This design was run with a modified .lib file in place of the original IHP SG13G2 PDK's. Gate delays, capacitances and power were changed (see the excerpt below), so these are not the results of the original IHP SG13G2. The PDK's .lef, .gds and wire RC files are unchanged.

File: config.mk
export PLATFORM = ihp-sg13g2
export DESIGN_NAME = disp_scan_flat
export DESIGN_NICKNAME = d
export VERILOG_FILES = /design/src/rtl/disp_scan_if.sv /design/src/rtl/disp_scan.sv /design/src/flat_wrapper.sv
export SDC_FILE = /design/constraint.sdc
export NUM_CORES = 1
export LEC_CHECK = 0
export ABC_CLOCK_PERIOD_IN_PS = 3100
export CAP_MARGIN = 25
export CORE_MARGIN = 20
export CORE_UTILIZATION = 50
export CTS_BUF_LIST = sg13g2_buf_4 sg13g2_buf_8
export CTS_CLUSTER_DIAMETER = 200
export DETAILED_ROUTE_END_ITERATION = 8
export DONT_BUFFER_PORTS = 1
export GPL_ROUTABILITY_DRIVEN = 0
export HOLD_SLACK_MARGIN = 0.05
export LIB_FILES = /design/modified/sg13g2_stdcell_typ_1p20V_25C.lib
export PLACE_DENSITY = 0.68
export SLEW_MARGIN = 20
export SYNTH_ARGS = -nofsm -noshare
export SYNTH_HDL_FRONTEND = slang
export SYNTH_SLANG_ARGS = --single-unit
File: constraint.sdc
create_clock -name CLK -period 3.1 [get_ports CLK]
set_clock_uncertainty 0.05 [all_clocks]
set_input_delay 0 -clock CLK [delete_from_list [all_inputs] [get_ports CLK]]
set_output_delay 0 -clock CLK [all_outputs]
set_load 0.05 [all_outputs]
File: src/rtl/disp_scan_if.sv
// rtl/disp_scan_if.sv - segment inputs and multiplexed display outputs of the scanner
interface disp_scan_if;
  logic [6:0] SEG0;
  logic [6:0] SEG1;
  logic [6:0] SEG2;
  logic [6:0] SEG3;
  logic [3:0] BLINK_MASK;
  logic [6:0] SEG_OUT;
  logic [3:0] AN;
  logic [1:0] DIG_IDX;

  // Source of digit data and sink of the display drive
  modport master (
    output SEG0, SEG1, SEG2, SEG3, BLINK_MASK,
    input  SEG_OUT, AN, DIG_IDX
  );

  // The scanner itself
  modport slave (
    input  SEG0, SEG1, SEG2, SEG3, BLINK_MASK,
    output SEG_OUT, AN, DIG_IDX
  );
endinterface

File: src/rtl/disp_scan.sv
// rtl/disp_scan.sv - 4-digit 7-segment scanner with dead time and blink; DISP_SCAN_LZB_EN enables leading-zero blanking
module disp_scan #(
  parameter int DIV       = 1024,
  parameter int BLANK_CYC = 2,
  parameter int BLINK_LEN = 128
) (
  input  logic        CLK,
  input  logic        RST_N,
  disp_scan_if.slave  bus
);

  localparam logic [15:0] DIV_M1   = 16'(DIV - 1);
  localparam logic [15:0] BLANK_M1 = 16'(BLANK_CYC - 1);
  localparam logic [15:0] BLINK_M1 = 16'(BLINK_LEN - 1);

  typedef enum logic {ST_BLANK = 1'b0, ST_SHOW = 1'b1} state_t;

  state_t      state_q, state_d;
  logic [15:0] cnt_q, cnt_d;
  logic [1:0]  idx_q, idx_d;
  logic [15:0] bcnt_q, bcnt_d;
  logic        phase_q, phase_d;
  logic [3:0]  an_q, an_d;
  logic [6:0]  seg_q, seg_d;
  logic [6:0]  sel_seg;

  // State, counters and registered outputs; reset blanks the display without waiting for a clock
  always_ff @(posedge CLK or negedge RST_N) begin
    if (!RST_N) begin
      state_q <= ST_BLANK;
      cnt_q   <= '0;
      idx_q   <= 2'd3;
      bcnt_q  <= '0;
      phase_q <= 1'b0;
      an_q    <= 4'b1111;
      seg_q   <= 7'b1111111;
    end else begin
      state_q <= state_d;
      cnt_q   <= cnt_d;
      idx_q   <= idx_d;
      bcnt_q  <= bcnt_d;
      phase_q <= phase_d;
      an_q    <= an_d;
      seg_q   <= seg_d;
    end
  end

  // Next state: BLANK dead time advances the digit, end of SHOW bumps the blink counter
  always_comb begin
    state_d = state_q;
    cnt_d   = cnt_q + 16'd1;
    idx_d   = idx_q;
    bcnt_d  = bcnt_q;
    phase_d = phase_q;
    case (state_q)
      ST_BLANK: begin
        if (cnt_q == BLANK_M1) begin
          state_d = ST_SHOW;
          cnt_d   = '0;
          idx_d   = idx_q + 2'd1;
        end
      end
      ST_SHOW: begin
        if (cnt_q == DIV_M1) begin
          state_d = ST_BLANK;
          cnt_d   = '0;
          if (bcnt_q == BLINK_M1) begin
            bcnt_d  = '0;
            phase_d = ~phase_q;
          end else begin
            bcnt_d = bcnt_q + 16'd1;
          end
        end
      end
      default: begin
        state_d = ST_BLANK;
        cnt_d   = '0;
      end
    endcase
  end

  // Digit data selected by the index the display will show after this edge
  always_comb begin
    sel_seg = 7'b1111111;
    case (idx_d)
      2'd0:    sel_seg = bus.SEG0;
      2'd1:    sel_seg = bus.SEG1;
      2'd2:    sel_seg = bus.SEG2;
      2'd3:    sel_seg = bus.SEG3;
      default: sel_seg = 7'b1111111;
    endcase
  end

  // Output decode from next state so the registered AN/SEG_OUT line up with state_q
  always_comb begin
    an_d  = 4'b1111;
    seg_d = 7'b1111111;
    if (state_d == ST_SHOW) begin
      an_d[idx_d] = 1'b0;
      seg_d       = sel_seg;
      if (phase_d && bus.BLINK_MASK[idx_d]) begin
        seg_d = 7'b1111111;
      end
`ifdef DISP_SCAN_LZB_EN
      // A leading "0" on tens-of-minutes is suppressed; the anode still fires
      if ((idx_d == 2'd3) && (bus.SEG3 == 7'b0000001)) begin
        seg_d = 7'b1111111;
      end
`endif
    end
  end

  assign bus.AN      = an_q;
  assign bus.SEG_OUT = seg_q;
  assign bus.DIG_IDX = idx_q;

endmodule

File: src/flat_wrapper.sv
// flat-port wrapper written by rule: the top's interface ports become plain ports
module disp_scan_flat 
#(
  parameter int DIV       = 1024,
  parameter int BLANK_CYC = 2,
  parameter int BLINK_LEN = 128
)
  (CLK, RST_N, bus_SEG0, bus_SEG1, bus_SEG2, bus_SEG3, bus_BLINK_MASK, bus_SEG_OUT, bus_AN, bus_DIG_IDX);
  disp_scan_if bus_i ();
  input  logic CLK;
  input  logic RST_N;
  input wire logic [$bits(bus_i.SEG0)-1:0] bus_SEG0;
  input wire logic [$bits(bus_i.SEG1)-1:0] bus_SEG1;
  input wire logic [$bits(bus_i.SEG2)-1:0] bus_SEG2;
  input wire logic [$bits(bus_i.SEG3)-1:0] bus_SEG3;
  input wire logic [$bits(bus_i.BLINK_MASK)-1:0] bus_BLINK_MASK;
  output wire logic [$bits(bus_i.SEG_OUT)-1:0] bus_SEG_OUT;
  output wire logic [$bits(bus_i.AN)-1:0] bus_AN;
  output wire logic [$bits(bus_i.DIG_IDX)-1:0] bus_DIG_IDX;
  assign bus_i.SEG0 = bus_SEG0;
  assign bus_i.SEG1 = bus_SEG1;
  assign bus_i.SEG2 = bus_SEG2;
  assign bus_i.SEG3 = bus_SEG3;
  assign bus_i.BLINK_MASK = bus_BLINK_MASK;
  assign bus_SEG_OUT = bus_i.SEG_OUT;
  assign bus_AN = bus_i.AN;
  assign bus_DIG_IDX = bus_i.DIG_IDX;
  disp_scan #(.DIV(DIV), .BLANK_CYC(BLANK_CYC), .BLINK_LEN(BLINK_LEN)) u_core (.CLK(CLK), .RST_N(RST_N), .bus(bus_i));
endmodule
File: ihp-sg13g2_excerpts/config.mk
# From ihp-sg13g2/config.mk (excerpt)
# The design's config.mk overrides what is set with ?=.
export DONT_USE_CELLS += \
sg13g2_lgcp_1 \
sg13g2_sighold \
sg13g2_slgcp_1 \
sg13g2_dfrbp_2
export CORE_MARGIN ?= 17.5
export PLACE_DENSITY ?= 0.65
export MIN_ROUTING_LAYER    ?= Metal2
export MAX_ROUTING_LAYER    ?= Metal5
File: ihp-sg13g2_excerpts/tech.lef
# From ihp-sg13g2/lef/sg13g2_tech.lef (excerpt)
LAYER Metal2
  TYPE ROUTING ;
  DIRECTION VERTICAL ;
  PITCH 0.48 ;
  WIDTH 0.20 ;
END Metal2
LAYER Metal3
  TYPE ROUTING ;
  DIRECTION HORIZONTAL ;
  PITCH 0.42 ;
  WIDTH 0.20 ;
END Metal3
LAYER Metal4
  TYPE ROUTING ;
  DIRECTION VERTICAL ;
  PITCH 0.48 ;
  WIDTH 0.20 ;
END Metal4
LAYER Metal5
  TYPE ROUTING ;
  DIRECTION HORIZONTAL ;
  PITCH 0.42 ;
  WIDTH 0.20 ;
END Metal5
# From ihp-sg13g2/lef/sg13g2_stdcell.lef (excerpt)
SITE CoreSite
  CLASS CORE ;
  SIZE 0.48 BY 3.78 ;
END CoreSite
File: ihp-sg13g2_excerpts/setRC.tcl
# From ihp-sg13g2/setRC.tcl (excerpt)
# Resistance in kohm and capacitance in pF, per um of wire. Final timing uses extracted values instead.
set_layer_rc -layer Metal2 -resistance 2.53519E-03 -capacitance 1.69121E-04
set_layer_rc -layer Metal3 -resistance 1.54329E-03 -capacitance 1.82832E-04
set_layer_rc -layer Metal4 -resistance 6.31424E-04 -capacitance 1.66454E-04
set_layer_rc -layer Metal5 -resistance 6.84051E-04 -capacitance 8.57431E-05
set_wire_rc -signal -resistance 2.07259E-03 -capacitance 1.73072E-04
set_wire_rc -clock -resistance 2.48603E-03 -capacitance 1.44812E-04
File: ihp-sg13g2_excerpts/modified/cells.lib
/* modified .lib (not the original values) */
/* An excerpt, not the whole library; the values are the modified ones that the flow read. It holds,
   for a selection of cell families, the type with the most instances after synthesis of the first
   run. It also covers part of the worst setup path after synthesis of the first run. Some of that
   path's arcs have their delay table, with only the index points near the path's slews and loads.
   Where several tables fit an arc's edges, the slowest sets its delay; tables that set no delay on
   this path are left out. Further tables are examples, with their first few index points only.
   Other cells, attributes and tables are omitted. */
/* /design/modified/sg13g2_stdcell_typ_1p20V_25C.lib (modified) */
library (sg13g2_stdcell_typ_1p20V_25C) {
  delay_model : table_lookup;
  capacitive_load_unit (1,pf);
  leakage_power_unit : "1pW";
  time_unit : "1ns";
  voltage_unit : "1V";
  input_threshold_pct_fall : 50;
  input_threshold_pct_rise : 50;
  nom_voltage : 1.2;
  output_threshold_pct_fall : 50;
  output_threshold_pct_rise : 50;
  slew_lower_threshold_pct_fall : 20;
  slew_lower_threshold_pct_rise : 20;
  slew_upper_threshold_pct_fall : 80;
  slew_upper_threshold_pct_rise : 80;
  power_lut_template (POWER_7x7ds1) {
    variable_1 : input_transition_time;
    variable_2 : total_output_net_capacitance;
  }
  lu_table_template (TIMING_DELAY_7x7ds1) {
    variable_1 : input_net_transition;
    variable_2 : total_output_net_capacitance;
  }
  power_lut_template (passive_POWER_7x1ds1) {
    variable_1 : input_transition_time;
  }
  cell (sg13g2_a21oi_1) {
    area : 9.072;
    cell_leakage_power : 112.187;
    pin (Y) {
      direction : "output";
      function : "!((A1*A2)+B1)";
    }
    pin (A1) {
      direction : "input";
      capacitance : 0.00289336;
    }
    pin (A2) {
      direction : "input";
      capacitance : 0.00292751;
    }
    pin (B1) {
      direction : "input";
      capacitance : 0.00276316;
    }
  }
  cell (sg13g2_a221oi_1) {
    area : 14.5152;
    pin (Y) {
      direction : "output";
      function : "!((A1*A2)+(B1*B2)+C1)";
      timing () {
        related_pin : "A2";
        timing_sense : negative_unate;
        timing_type : combinational;
        when : "(A1 * B1 * !B2 * !C1)";
        cell_rise (TIMING_DELAY_7x7ds1) {
          index_1 ("0.0186, 0.0966, 0.174");
          index_2 ("0.001, 0.0234");
          values ( \
            "0.115062, 0.308731", \
            "0.144421, 0.339309", \
            "0.164366, 0.362025" \
          );
        }
      }
    }
    pin (A1) {
      direction : "input";
      capacitance : 0.00284789;
    }
    pin (A2) {
      direction : "input";
      capacitance : 0.00288237;
    }
    pin (B1) {
      direction : "input";
      capacitance : 0.00280755;
    }
    pin (B2) {
      direction : "input";
      capacitance : 0.00289977;
    }
    pin (C1) {
      direction : "input";
      capacitance : 0.00274166;
    }
  }
  cell (sg13g2_and2_1) {
    area : 9.072;
    cell_leakage_power : 165.132;
    pin (X) {
      direction : "output";
      function : "(A*B)";
    }
    pin (A) {
      direction : "input";
      capacitance : 0.00172894;
    }
    pin (B) {
      direction : "input";
      capacitance : 0.00172456;
    }
  }
  cell (sg13g2_and4_1) {
    area : 14.5152;
    pin (X) {
      direction : "output";
      function : "(A*B*C*D)";
      timing () {
        related_pin : "C";
        timing_sense : positive_unate;
        timing_type : combinational;
        cell_rise (TIMING_DELAY_7x7ds1) {
          index_1 ("0.0966, 0.174");
          index_2 ("0.001, 0.0234");
          values ( \
            "0.101671, 0.153443", \
            "0.115048, 0.167532" \
          );
        }
      }
    }
    pin (A) {
      direction : "input";
      capacitance : 0.00161144;
    }
    pin (B) {
      direction : "input";
      capacitance : 0.00169714;
    }
    pin (C) {
      direction : "input";
      capacitance : 0.00169401;
    }
    pin (D) {
      direction : "input";
      capacitance : 0.00169942;
    }
  }
  cell (sg13g2_buf_2) {
    area : 9.072;
    cell_leakage_power : 148.867;
    pin (X) {
      direction : "output";
      function : "A";
    }
    pin (A) {
      direction : "input";
      capacitance : 0.00225256;
    }
  }
  cell (sg13g2_buf_4) {
    area : 14.5152;
    pin (X) {
      direction : "output";
      function : "A";
      timing () {
        related_pin : "A";
        timing_sense : positive_unate;
        timing_type : combinational;
        cell_fall (TIMING_DELAY_7x7ds1) {
          index_1 ("0.0186, 0.0966");
          index_2 ("0.001, 0.0936");
          values ( \
            "0.0480823, 0.0975174", \
            "0.0768807, 0.127092" \
          );
        }
      }
    }
    pin (A) {
      direction : "input";
      capacitance : 0.00318385;
    }
  }
  cell (sg13g2_dfrbpq_1) {
    area : 48.9888;
    cell_leakage_power : 326.73;
    pin (Q) {
      direction : "output";
      function : "IQ";
      timing () {
        related_pin : "CLK";
        timing_sense : non_unate;
        timing_type : rising_edge;
        cell_fall (TIMING_DELAY_7x7ds1) {
          index_1 ("0.0186, 0.0966");
          index_2 ("0.001, 0.0234");
          values ( \
            "0.117257, 0.15893", \
            "0.145839, 0.187608" \
          );
        }
      }
    }
    pin (CLK) {
      direction : "input";
      capacitance : 0.00202187;
      internal_power () {
        rise_power (passive_POWER_7x1ds1) {
          index_1 ("0.0186, 0.0966, 0.174");
          values ( \
            "0.0128143, 0.0123662, 0.0123968" \
          );
        }
      }
    }
    pin (D) {
      direction : "input";
      capacitance : 0.00103632;
    }
    pin (RESET_B) {
      direction : "input";
      capacitance : 0.00371326;
    }
    ff (IQ,IQN) {
      clear : "RESET_B'";
      clocked_on : "CLK";
      next_state : "D";
    }
  }
  cell (sg13g2_inv_1) {
    area : 5.4432;
    cell_leakage_power : 41.5821;
    pin (Y) {
      direction : "output";
      function : "!(A)";
      timing () {
        related_pin : "A";
        timing_sense : negative_unate;
        timing_type : combinational;
        cell_rise (TIMING_DELAY_7x7ds1) {
          index_1 ("0.0186, 0.0966");
          index_2 ("0.001, 0.0234, 0.039");
          values ( \
            "0.0222099, 0.0916887, 0.138388", \
            "0.0430201, 0.137569, 0.186129" \
          );
        }
      }
    }
    pin (A) {
      direction : "input";
      capacitance : 0.00189252;
    }
  }
  cell (sg13g2_mux2_1) {
    area : 18.144;
    cell_leakage_power : 172.437;
    pin (X) {
      direction : "output";
      function : "(!S*A0)+(S*A1)";
      timing () {
        related_pin : "A1";
        timing_sense : positive_unate;
        timing_type : combinational;
        cell_fall (TIMING_DELAY_7x7ds1) {
          index_1 ("0.0186, 0.0966");
          index_2 ("0.001, 0.0234, 0.039");
          values ( \
            "0.100873, 0.178639, 0.217656", \
            "0.133822, 0.212614, 0.251835" \
          );
        }
      }
      internal_power () {
        related_pin : "S";
        rise_power (POWER_7x7ds1) {
          index_1 ("0.0186, 0.0966");
          index_2 ("0.001, 0.0234");
          values ( \
            "0.00717065, 0.00747132", \
            "0.00709849, 0.00738392" \
          );
        }
      }
    }
    pin (A0) {
      direction : "input";
      capacitance : 0.00177955;
    }
    pin (A1) {
      direction : "input";
      capacitance : 0.00184615;
    }
    pin (S) {
      direction : "input";
      capacitance : 0.0032322;
    }
  }
  cell (sg13g2_nand2_1) {
    area : 7.2576;
    cell_leakage_power : 109.682;
    pin (Y) {
      direction : "output";
      function : "!(A*B)";
      timing () {
        related_pin : "A";
        timing_sense : negative_unate;
        timing_type : combinational;
        cell_rise (TIMING_DELAY_7x7ds1) {
          index_1 ("0.0186, 0.0966");
          index_2 ("0.001, 0.0234, 0.039");
          values ( \
            "0.0152211, 0.0581964, 0.0871643", \
            "0.0292828, 0.0867737, 0.116775" \
          );
        }
      }
    }
    pin (A) {
      direction : "input";
      capacitance : 0.00193357;
    }
    pin (B) {
      direction : "input";
      capacitance : 0.00199534;
    }
  }
  cell (sg13g2_nor2_1) {
    area : 7.2576;
    cell_leakage_power : 61.3634;
    pin (Y) {
      direction : "output";
      function : "!(A+B)";
    }
    pin (A) {
      direction : "input";
      capacitance : 0.00234132;
    }
    pin (B) {
      direction : "input";
      capacitance : 0.00224768;
    }
  }
  cell (sg13g2_nor2b_1) {
    area : 9.072;
    pin (Y) {
      direction : "output";
      function : "!(A+!B_N)";
      timing () {
        related_pin : "B_N";
        timing_sense : positive_unate;
        timing_type : combinational;
        cell_rise (TIMING_DELAY_7x7ds1) {
          index_1 ("0.0186, 0.0966, 0.174");
          index_2 ("0.001, 0.0234");
          values ( \
            "0.0589503, 0.166623", \
            "0.0864518, 0.194328", \
            "0.104131, 0.212155" \
          );
        }
      }
    }
    pin (A) {
      direction : "input";
      capacitance : 0.00225108;
    }
    pin (B_N) {
      direction : "input";
      capacitance : 0.00174477;
    }
  }
  cell (sg13g2_o21ai_1) {
    area : 9.072;
    cell_leakage_power : 110.177;
    pin (Y) {
      direction : "output";
      function : "!((A1+A2)*B1)";
      timing () {
        related_pin : "A1";
        timing_sense : negative_unate;
        timing_type : combinational;
        cell_rise (TIMING_DELAY_7x7ds1) {
          index_1 ("0.0186, 0.0966");
          index_2 ("0.001, 0.0234, 0.039");
          values ( \
            "0.0421101, 0.140885, 0.20852", \
            "0.0600694, 0.1613, 0.229113" \
          );
        }
      }
    }
    pin (A1) {
      direction : "input";
      capacitance : 0.0028321;
    }
    pin (A2) {
      direction : "input";
      capacitance : 0.0028061;
    }
    pin (B1) {
      direction : "input";
      capacitance : 0.00269609;
    }
  }
  cell (sg13g2_xnor2_1) {
    area : 14.5152;
    cell_leakage_power : 173.343;
    pin (Y) {
      direction : "output";
      function : "!(A^B)";
      timing () {
        related_pin : "A";
        timing_sense : non_unate;
        timing_type : combinational;
        cell_rise (TIMING_DELAY_7x7ds1) {
          index_1 ("0.0186, 0.0966, 0.174");
          index_2 ("0.001, 0.0234, 0.039");
          values ( \
            "0.0549401, 0.188279, 0.27911", \
            "0.0827572, 0.220769, 0.311968", \
            "0.100038, 0.248831, 0.340817" \
          );
        }
      }
      internal_power () {
        related_pin : "B";
        rise_power (POWER_7x7ds1) {
          index_1 ("0.0186, 0.0966");
          index_2 ("0.001, 0.0234");
          values ( \
            "0.00811375, 0.00808003", \
            "0.00776982, 0.00793062" \
          );
        }
      }
    }
    pin (A) {
      direction : "input";
      capacitance : 0.0037666;
    }
    pin (B) {
      direction : "input";
      capacitance : 0.00340917;
    }
  }
}
The following results are with the modified .lib, not the original.
The excerpt's cells in the synthesized netlist of the first run

Instances and area:

| cell             | count | total area (um^2) |
|---|---|---|
| dfrbpq_1         | 47    | 2302.5 |
| xnor2_1          | 22    | 319.3 |
| inv_1            | 22    | 119.8 |
| nand2_1          | 17    | 123.4 |
| and2_1           | 14    | 127.0 |
| a21oi_1          | 13    | 117.9 |
| mux2_1           | 9     | 163.3 |
| and4_1           | 8     | 116.1 |
| nor2_1           | 8     | 58.1 |
| o21ai_1          | 5     | 45.4 |
| buf_2            | 4     | 36.3 |
| nor2b_1          | 4     | 36.3 |
| a221oi_1         | 1     | 14.5 |
| buf_4            | 1     | 14.5 |
| other types (12) | 53    | 593.1 |
| all cells        | 228   | 4187.4 |

Worst setup path after synthesis of the first run, arc by arc

Ideal clock, no wire load.

Path kind: reg-to-reg
Clock arrival at the launching flip-flop: 0.0000 ns

Arcs:

| cell     | arc      | edge in and out | slew at the input (ns) | load (pF) | arc delay (ns) | arrival at the output (ns) |
|---|---|---|---|---|---|---|
| dfrbpq_1 | CLK to Q | rise to fall    | 0.0000                 | 0.0101    | 0.1273         | 0.1273 |
| nor4_2   | B to Y   | fall to rise    | 0.0308                 | 0.0094    | 0.1317         | 0.2590 |
| and4_1   | C to X   | rise to rise    | 0.1156                 | 0.0110    | 0.1281         | 0.3871 |
| a21oi_2  | A2 to Y  | rise to fall    | 0.0432                 | 0.0122    | 0.0719         | 0.4589 |
| mux2_1   | A1 to X  | fall to fall    | 0.0792                 | 0.0030    | 0.1337         | 0.5926 |
| buf_4    | A to X   | fall to fall    | 0.0382                 | 0.0143    | 0.0624         | 0.6550 |
| a221oi_1 | A2 to Y  | fall to rise    | 0.0206                 | 0.0018    | 0.1224         | 0.7774 |
| nor2b_1  | B_N to Y | rise to rise    | 0.0892                 | 0.0010    | 0.0840         | 0.8614 |

Arrival time: 0.8614 ns
Required time: 2.9589 ns
Slack: 2.0974 ns

The following results are with the modified .lib, not the original.
==> qor.csv, run 1 <==
stage;metric;value;unit
sta;rsz0062_at_grt;no;
routing;via_per_inst;6.20;
place;dpl-instance-area;4140;um^2
critical_path;path_cells;nor4_2 > and3_1 > and4_1 > buf_1 > mux2_1 > a22oi_1 > a21oi_1 > dlygate4sd3_1;
routing;drc;0;
cts;cts_tree;done;
critical_path;cp_top_family;simple AND/OR/NAND/NOR gates;
sta;hold_viol_final;0;
critical_path;crit_arrival;1500;ps
place;dp_hpwl;4.73;mm
finish;drive_gt1_share;4.69;%
critical_path;slowest_delay;300;ps
finish;antennaDiodeCount;0;
power_and_ir_drop;power_density;255;nW/um^2
global_routing;grt_pass1_wl;10.0;mm
routing;wl_metal3;2.94;mm
sta;setup_viol;0;
cts;cts_sinks;47;
finish;final_core_util;57.7;%
finish;nNetsFinal;291;
cts;holdBufCountCts;15;
cts;postCtsSetupBuffers;0;
run_status;run_status;finished clean;
cts;htreeDepth;3;
routing;vias;1588;
run;maxCapViolations;0;
global_routing;overflow;0;
critical_path;cp_num_buf_inv;2;
sta;finalCriticalPeriod;1480;ps
yosys;synth_seq_cells;47;
sta;setup_slack;1620;ps
finish;final_cell_mix;dfrbpq_1, inv_1, xnor2_1;
yosys;syn_area;4190;um^2
critical_path;worst-setup-path-type;reg2reg;
yosys;yosysWarnings;1;
critical_path;endpoint_kind;flip-flop;
sta;slew_viol_final;0;
critical_path;required;3130;ps
cts;cts_inserted_buffers;9;
sta;tns;0;ps
finish;final_area;4580;um^2
yosys;synth.distinct_cells;26;
floorplan;die-area;17300;um^2
global_routing;grt_usage;5.31;%
sta;timing.fmax;0.678;GHz
yosys;post-synth-top-area-fraction;55.0;%
routing;wl_per_cell;26.0;um
routing;metal2_length;3.53;mm
yosys;synth_area_leaders;dfrbpq_1, xnor2_1, mux2_1, xor2_1, and2_1;
routing;drt_wl_total;6.67;mm
place;numPortBuffers;0;
global_routing;grt_max_degree;48;
routing;final_antenna_net_count;0;
cts;ctsRootBufferMaster;buf_4;
yosys;yosysSeqAreaShare;55.0;%
sta;slew_headroom;88.3;%
floorplan;die_h;132;um
worst_hold_path;hp-class;in2reg;
yosys;synth_nets;262;
routing;drt_iter0_drc;81;
floorplan;tapCellCount;0;
sta;holdWs;135;ps
global_routing;grt_pass1_vias;1602;
place;dpl_worst_slack;1920;ps
sta;fanout_violations;0;
cts;clock_path_buffers;2;
cts;clk_pin_slew_worst_paths;30;ps
floorplan;die_x;132;um
routing;metal4_length;204;um
critical_path;cp_max_fo;7;
finish;layout_commonest_cell;dfrbpq_1;
cts;clk_latency;160;ps
yosys;avgSynthCellArea;18.4;um^2
floorplan;core_area;7930;um^2
floorplan;start_util;52.8;%
cts;cts_resized;0;
power_and_ir_drop;p_leak;231;nW
critical_path;start_kind;flip-flop;
floorplan;pin_count;47;
global_routing;antenna_found_initial;0;
finish;areaGrowthSynthToFinish;9.27;%
yosys;syn_inst;228;
sta;worstMarginPinSlew;292;ps
yosys;synth_top_area_cell;dfrbpq_1;
routing;drt_pass1_iterations;4;
power_and_ir_drop;irDropWorstVdd;0.00141;V
sta;min_period_over_period;47.6;%
floorplan;rows;23;
critical_path;cp_slowest_cell;dlygate4sd3_1;
[cells by family after synthesis]
kind of cell / Yosys count / share of synthesized area (%)
muxes: 9 / 3.90
xor gates and xnor gates: 31 / 10.7
AOI/OAI and AO/OA: 25 / 5.89
DFF: 47 / 55.0
and+or+nand+nor: 85 / 19.7
buffers and inverters: 31 / 4.77
[worst reg2reg max path: stages, from the launching register on]
cell and delay [ps]:
dfrbpq_1 150, nor4_2 180, and3_1 100, and4_1 110, buf_1 90, mux2_1 200
a22oi_1 100, a21oi_1 100, dlygate4sd3_1 300
[flip-flops by register name, summed over array words and instances, names as in the netlist]
register / count
u_core.cnt_q: 16
u_core.state_q: 1
u_core.bus.SEG_OUT: 7
u_core.phase_q: 1
u_core.bus.AN: 4
u_core.bcnt_q: 16
u_core.bus.DIG_IDX: 2
[through the flow]
step	cells	power [mW]
after floorplan	228	0.962
final	256	1.17
after global routing	256	1.19
after global placement	223	0.964
after detailed placement	223	0.964
after CTS	248	1.17
[power by group]
group,internal (mW),switching [mW],total [mW]
clock network,0.0865,0.106,0.193
registers,0.936,0.000576,0.937
logic,0.0164,0.0199,0.0364
[synth_stat cells (all sizes together)]
cell type and instances:
nand4 3, a21oi 14, o21ai 5, nand2 17, nor4 6, nand2b 5
dfrbpq 47, and4 8, nor2 8, inv 22, buf 9, nand3 10
xnor2 22, nor2b 4, and3 6, a221oi 1, a22oi 5, mux2 9
nor3 4, xor2 9, and2 14
[path summary, 6_finish.rpt]
| check | startpoint | endpoint | slack (ps) | cells past startpoint |
|---|---|---|---|---|
| setup / recovery | u_core.cnt_q[14] | u_core.bus.SEG_OUT[1] | 1620 | 8 |
| hold / removal | bus_BLINK_MASK[0] | u_core.bus.SEG_OUT[2] | 140 | 5 |
| setup reg to reg | u_core.cnt_q[14] | u_core.bus.SEG_OUT[1] | 1620 | 8 |
| max in group asynchronous | RST_N | u_core.bcnt_q[15] | 2540 | 3 |
| min in group asynchronous | RST_N | u_core.bus.SEG_OUT[5] | 260 | 2 |
| hold reg to reg | u_core.bcnt_q[15] | u_core.bcnt_q[15] | 160 | 1 |
[cell type report]
type                    instances  area [um^2]
clock buffers                   9          131
clock inverters                 1         5.44
fillers                       427         3350
inverters                      22          120
repair buffers                 27          332
multi-input cells             150         1690
flip-flops and latches         47         2300
[per-layer routing]
layer | track usage, % | share of wire (%)
Metal2 | 13.6 | 53
Metal3 | 8.31 | 44
Metal4 | 0 | 3.1
Metal5 | 0 | 0
Note: power is estimated with default switching activity, not from simulation.
==> run 2, diff against run 1 <==
ABC_CLOCK_PERIOD_IN_PS = 1300   (was 3100)
PLACE_DENSITY = 0.71   (was 0.68)
clock period = 1.3 ns   (was 3.1 ns; I/O delays follow)
The following results are with the modified .lib, not the original.
==> qor.csv, run 2 (synthesized netlist as in run 1, its figures left out) <==
stage;metric;value;unit;change
run_status;run_status;finished clean;;
critical_path;crit_top_cell;a21oi_1;;
cts;ctsRootBufferMaster;buf_4;;
floorplan;core_area;7930;um^2;unchanged
critical_path;cp_slowest_cell;dlygate4sd3_1;;
finish;antennaDiodeCount;0;;unchanged
critical_path;cp_max_fo;8;;+1
global_routing;overflow;0;;unchanged
worst_hold_path;hp-class;in2reg;;
sta;hold_viol_final;0;;unchanged
power_and_ir_drop;irDropWorstVdd;0.00507;V;+260%
routing;wl_per_cell;27.5;um;+5.7%
power_and_ir_drop;power_density;586;nW/um^2;+130%
sta;fanout_violations;0;;unchanged
critical_path;start_kind;flip-flop;;
routing;drt_iter0_drc;80;;-1.2%
power_and_ir_drop;pwr-share-clk;16.5;%;about the same
sta;setup_viol;0;;unchanged
global_routing;grt_pass1_vias;1720;;+7.4%
sta;worstMarginPinSlew;250;ps;-42.7 ps
finish;drive_gt1_share;4.83;%;+0.15 points
place;dpl_worst_slack;166;ps;-1750 ps
global_routing;grt_pass1_wl;11.4;mm;+13%
critical_path;crit_arrival;1220;ps;-280 ps
routing;drt_pass1_iterations;4;;unchanged
floorplan;die-area;17300;um^2;unchanged
sta;rsz0062_at_grt;no;;
cts;cts_tree;done;;
finish;final_cell_mix;dfrbpq_1, dlygate4sd3_1, inv_1;;
sta;slew_viol_final;0;;unchanged
critical_path;path_cells;inv_1 > buf_2 > a21oi_1 > dlygate4sd3_1 > a22oi_1 > a21oi_1;;
place;numPortBuffers;0;;unchanged
place;dp.cells;223;;unchanged
floorplan;rows;23;;unchanged
sta;timing.fmax;0.828;GHz;+22%
power_and_ir_drop;switchingPower;0.311;mW;+140%
routing;metal4_length;343;um;+68%
cts;clock_path_buffers;2;;unchanged
routing;drc;0;;unchanged
power_and_ir_drop;seqPwrFrac;79.6;%;-0.7 points
finish;nNetsFinal;304;;+4.5%
power_and_ir_drop;p_total;2.81;mW;+140%
floorplan;tapCellCount;0;;unchanged
critical_path;cp_top_family;buffers and inverters;;
routing;final_antenna_net_count;0;;unchanged
run;maxCapViolations;0;;unchanged
sta;finalCriticalPeriod;1210;ps;-268 ps
routing;vias;1637;;+3.1%
sta;min_period_over_period;92.9;%;+45 points
floorplan;start_util;52.8;%;unchanged
critical_path;required;1310;ps;-1820 ps
sta;tns;0;ps;unchanged
routing;via_per_inst;6.09;;-1.9%
power_and_ir_drop;switching_share;11.1;%;+0.19 points
power_and_ir_drop;combPwrFrac;3.9;%;+0.8 points
sta;setup_slack;92.2;ps;-1530 ps
power_and_ir_drop;intPower;2.49;mW;+140%
cts;cts_sinks;47;;unchanged
place;dp_hpwl;4.69;mm;-0.74%
floorplan;die_h;132;um;unchanged
cts;htreeDepth;3;;unchanged
floorplan;pin_count;47;;unchanged
routing;wl_metal3;3.18;mm;+8.2%
power_and_ir_drop;p_leak;225;nW;-2.4%
cts;clk_latency;160;ps;about the same
cts;cts_inserted_buffers;9;;unchanged
finish;final_cells;269;;+5.1%
critical_path;worst-setup-path-type;reg2reg;;
finish;num-fill-cells;382;;-11%
global_routing;antenna_found_initial;0;;unchanged
global_routing;grt_usage;6.03;%;+0.72 points
routing;metal2_length;3.88;mm;+10%
critical_path;cp_num_buf_inv;3;;+1
sta;holdWs;78.5;ps;-56.8 ps
floorplan;die_x;132;um;unchanged
sta;slew_headroom;90.0;%;+1.7 points
cts;clk_pin_slew_worst_paths;30;ps;about the same
routing;drt_wl_total;7.40;mm;+11%
finish;layout_commonest_cell;dfrbpq_1;;
critical_path;endpoint_kind;flip-flop;;
critical_path;slowest_delay;300;ps;about the same
global_routing;grt_max_degree;48;;unchanged
finish;areaGrowthSynthToFinish;14.4;%;
run 2: cell count changes in the layout (fill, tap and decap cells not counted):
cell           before  now
buf_1              12   11
buf_2               0    1
dlygate4sd3_1      15   28
run 2: layer usage:
metal | part of all wire [%] | GRT usage (%)
Metal2 | 52 | 15.4
Metal3 | 43 | 9.37
Metal4 | 4.6 | 0.136
Metal5 | 0 | 0
run 2: repair_timing:
| action | 4_1_cts | 5_1_grt |
|---|---|---|
| setup endpoints to repair | 0 | 4 |
| setup buffers | 0 | 0 |
| resized for setup | 0 | 1 |
| endpoints found under the hold margin | 54 | 0 |
| hold buffers | 28 | 0 |
run 2: stage by stage:
step                      cell area (um^2)  utilization (%)
after CTS                             4730             59.7
after global routing                  4790             60.4
after global placement                4140             52.2
final                                 4790             60.4
after detailed placement              4140             52.2
after floorplan                       4190                -
run 2: layout make-up:
cell class                 count  area, um^2  share of cell area, %
multi-input combinational    150        1690                   35.2
inverter                      22         120                   2.50
clock buffer                   9         131                   2.73
sequential                    47        2300                   48.1
clock inverter                 1        5.44                  0.114
timing repair buffer          40         546                   11.4
run 2: worst paths after layout:
| path | startpoint | end | slack [ps] | cells past startpoint |
|---|---|---|---|---|
| worst max-delay path | u_core.bus.DIG_IDX[1] | u_core.bus.SEG_OUT[6] | 90 | 6 |
| worst min-delay path | bus_SEG1[2] | u_core.bus.SEG_OUT[2] | 80 | 5 |
| worst max register to register | u_core.bus.DIG_IDX[1] | u_core.bus.SEG_OUT[6] | 90 | 6 |
| worst min register to register | u_core.bcnt_q[1] | u_core.bcnt_q[1] | 170 | 1 |
| max in group asynchronous | RST_N | u_core.cnt_q[0] | 740 | 3 |
| min in group asynchronous | RST_N | u_core.cnt_q[8] | 250 | 2 |
run 2: tightest hold or removal path: stages:
cell      delay, ps
and2_1           50
a21oi_1          30
nor3_1           80
a221oi_1         50
nor2b_1          50
run 2: power groups by stage:
| stage | Sequential [mW] | Combinational [mW] | Clock [mW] |
|---|---|---|---|
| after floorplan | 2.25 | 0.0416 | 0 |
| after global placement | 2.25 | 0.0462 | 0 |
| after detailed placement | 2.25 | 0.0464 | 0 |
| after CTS | 2.23 | 0.102 | 0.483 |
| after global routing | 2.23 | 0.118 | 0.537 |
| final | 2.23 | 0.110 | 0.462 |
==> run 3, diff against run 2 <==
REMOVE_ABC_BUFFERS = 1   (was unset)
The following results are with the modified .lib, not the original.
==> qor.csv, run 3 (synthesized netlist as in run 1, its figures left out) <==
stage;metric;value;unit;change
run_status;run_status;finished clean;;
power_and_ir_drop;seqPwrFrac;79.6;%;about the same
power_and_ir_drop;irDropWorstVdd;0.00402;V;-21%
sta;rsz0062_at_grt;no;;
critical_path;cp_num_buf_inv;3;;unchanged
sta;hold_viol_final;0;;unchanged
sta;finalCriticalPeriod;1200;ps;-12.3 ps
power_and_ir_drop;switching_share;11.1;%;about the same
critical_path;crit_arrival;1210;ps;about the same
cts;cts_inserted_buffers;9;;unchanged
power_and_ir_drop;p_leak;223;nW;-0.93%
routing;metal4_length;141;um;-59%
global_routing;grt_pass1_wl;11.2;mm;-1.5%
worst_hold_path;hp-class;in2reg;;
sta;timing.fmax;0.836;GHz;+1.0%
finish;areaGrowthSynthToFinish;14.8;%;
floorplan;pin_count;47;;unchanged
routing;via_per_inst;6.26;;+2.9%
finish;nNetsFinal;305;;+0.33%
sta;setup_viol;0;;unchanged
finish;drive_gt1_share;5.19;%;+0.35 points
sta;slew_headroom;89.5;%;-0.53 points
finish;layout_commonest_cell;dfrbpq_1;;
routing;final_antenna_net_count;0;;unchanged
critical_path;reg2reg_depth;6;;unchanged
cts;cts_sinks;47;;unchanged
routing;highest_layer;Metal4;;
run;maxCapViolations;0;;unchanged
routing;metal2_length;4.03;mm;+3.8%
critical_path;required;1320;ps;about the same
floorplan;start_util;52.8;%;unchanged
critical_path;start_kind;flip-flop;;
routing;drt_iter0_drc;66;;-18%
cts;postCtsSetupBuffers;0;;unchanged
routing;vias;1691;;+3.3%
critical_path;cp_max_fo;8;;unchanged
place;numPortBuffers;0;;unchanged
routing;drt_wl_total;7.33;mm;-0.99%
power_and_ir_drop;combPwrFrac;4.0;%;about the same
global_routing;grt_usage;5.86;%;-0.18 points
global_routing;overflow;0;;unchanged
routing;wl_metal3;3.16;mm;-0.60%
global_routing;antenna_found_initial;0;;unchanged
sta;min_period_over_period;92.0;%;-0.95 points
routing;drt_pass1_iterations;4;;unchanged
sta;tns;0;ps;unchanged
cts;htreeDepth;3;;unchanged
finish;final_cell_mix;dfrbpq_1, dlygate4sd3_1, inv_1;;
cts;clock_path_buffers;2;;unchanged
finish;final_cells;270;;+0.37%
floorplan;die_x;132;um;unchanged
floorplan;die_h;132;um;unchanged
cts;clk_latency;160;ps;about the same
critical_path;path_cells;inv_1 > buf_2 > a21oi_1 > dlygate4sd3_1 > a22oi_1 > a21oi_1;;
place;dp.cells;223;;unchanged
global_routing;grt_max_degree;48;;unchanged
critical_path;worst-setup-path-type;reg2reg;;
critical_path;endpoint_kind;flip-flop;;
sta;slew_viol_final;0;;unchanged
finish;antennaDiodeCount;0;;unchanged
critical_path;slowest_delay;300;ps;about the same
global_routing;grt_pass1_vias;1721;;+0.058%
routing;drc;0;;unchanged
finish;final_core_util;60.6;%;+0.23 points
floorplan;core_area;7930;um^2;unchanged
power_and_ir_drop;power_density;584;nW/um^2;-0.32%
power_and_ir_drop;switchingPower;0.311;mW;+0.15%
power_and_ir_drop;pwr-share-clk;16.4;%;about the same
cts;ctsRootBufferMaster;buf_4;;
critical_path;cp_top_family;buffers and inverters;;
critical_path;crit_cells;6;;unchanged
place;dp_hpwl;4.73;mm;+0.80%
cts;cts_tree;done;;
critical_path;cp_slowest_cell;dlygate4sd3_1;;
floorplan;tapCellCount;0;;unchanged
floorplan;die-area;17300;um^2;unchanged
sta;fanout_violations;0;;unchanged
routing;wl_per_cell;27.1;um;-1.4%
floorplan;rows;23;;unchanged
critical_path;crit_top_cell;a21oi_1;;
worst_hold_path;hold_depth;5;;unchanged
cts;clk_pin_slew_worst_paths;30;ps;about the same
sta;worstMarginPinSlew;263;ps;+13.3 ps
power_and_ir_drop;intPower;2.50;mW;about the same
==> run 3: per-layer routing <==
metal   up-vias  global-route usage, %
Metal5        -                      0
Metal4        0                      0
Metal3       33                   8.94
Metal2      775                   15.3
Metal1      883                      -
==> run 3: power by group through the flow <==
| stage | combinational (mW) | sequential [mW] | clock, mW |
|---|---|---|---|
| finish | 0.112 | 2.23 | 0.462 |
| global route | 0.119 | 2.23 | 0.533 |
| CTS | 0.103 | 2.23 | 0.478 |
| detailed placement | 0.0462 | 2.25 | 0 |
| global placement | 0.0459 | 2.25 | 0 |
| floorplan | 0.0416 | 2.25 | 0 |
==> run 3: path summary, 6_finish.rpt <==
path	startpoint	endpoint	slack, ps
setup / recovery	u_core.bus.DIG_IDX[1]	u_core.bus.SEG_OUT[3]	100
max in group asynchronous	RST_N	u_core.bcnt_q[9]	640
setup reg to reg	u_core.bus.DIG_IDX[1]	u_core.bus.SEG_OUT[3]	100
min in group asynchronous	RST_N	u_core.cnt_q[5]	380
hold / removal	bus_BLINK_MASK[0]	u_core.bus.SEG_OUT[2]	150
hold reg to reg	u_core.bcnt_q[15]	u_core.bcnt_q[15]	170
==> run 3: final cells by class <==
cell class / instances / area (um^2)
clock buffers: 9 / 131
inverters: 22 / 120
repair buffers: 41 / 564
multi-input cells: 150 / 1690
fillers: 392 / 3120
clock inverters: 1 / 5.44
flip-flops and latches: 47 / 2300
==> run 3: timing repair <==
item / in CTS / in global routing
endpoints found under the setup margin: 0 / 4
gates resized for setup: 0 / 1
hold endpoints to repair: 54 / 0
hold buffers: 29 / 0
==> run 3: worst min-delay path, stage by stage <==
cell     delay (ps)
mux2_1           90
and3_1           80
o21ai_1          30
o21ai_1         100
nor2b_1          40
==> run 3: stage by stage <==
step	power, mW	hold WS (ps)	worst slack (ps)	instance area, um^2
6_report	2.81	151	104	4810
5_1_grt	2.88	135	18.0	4810
4_1_cts	2.81	128	50.4	4750
3_5_place_dp	2.30	43.6	156	4140
3_3_place_gp	2.30	42.8	195	4140
2_1_floorplan	2.29	23.7	179	4110
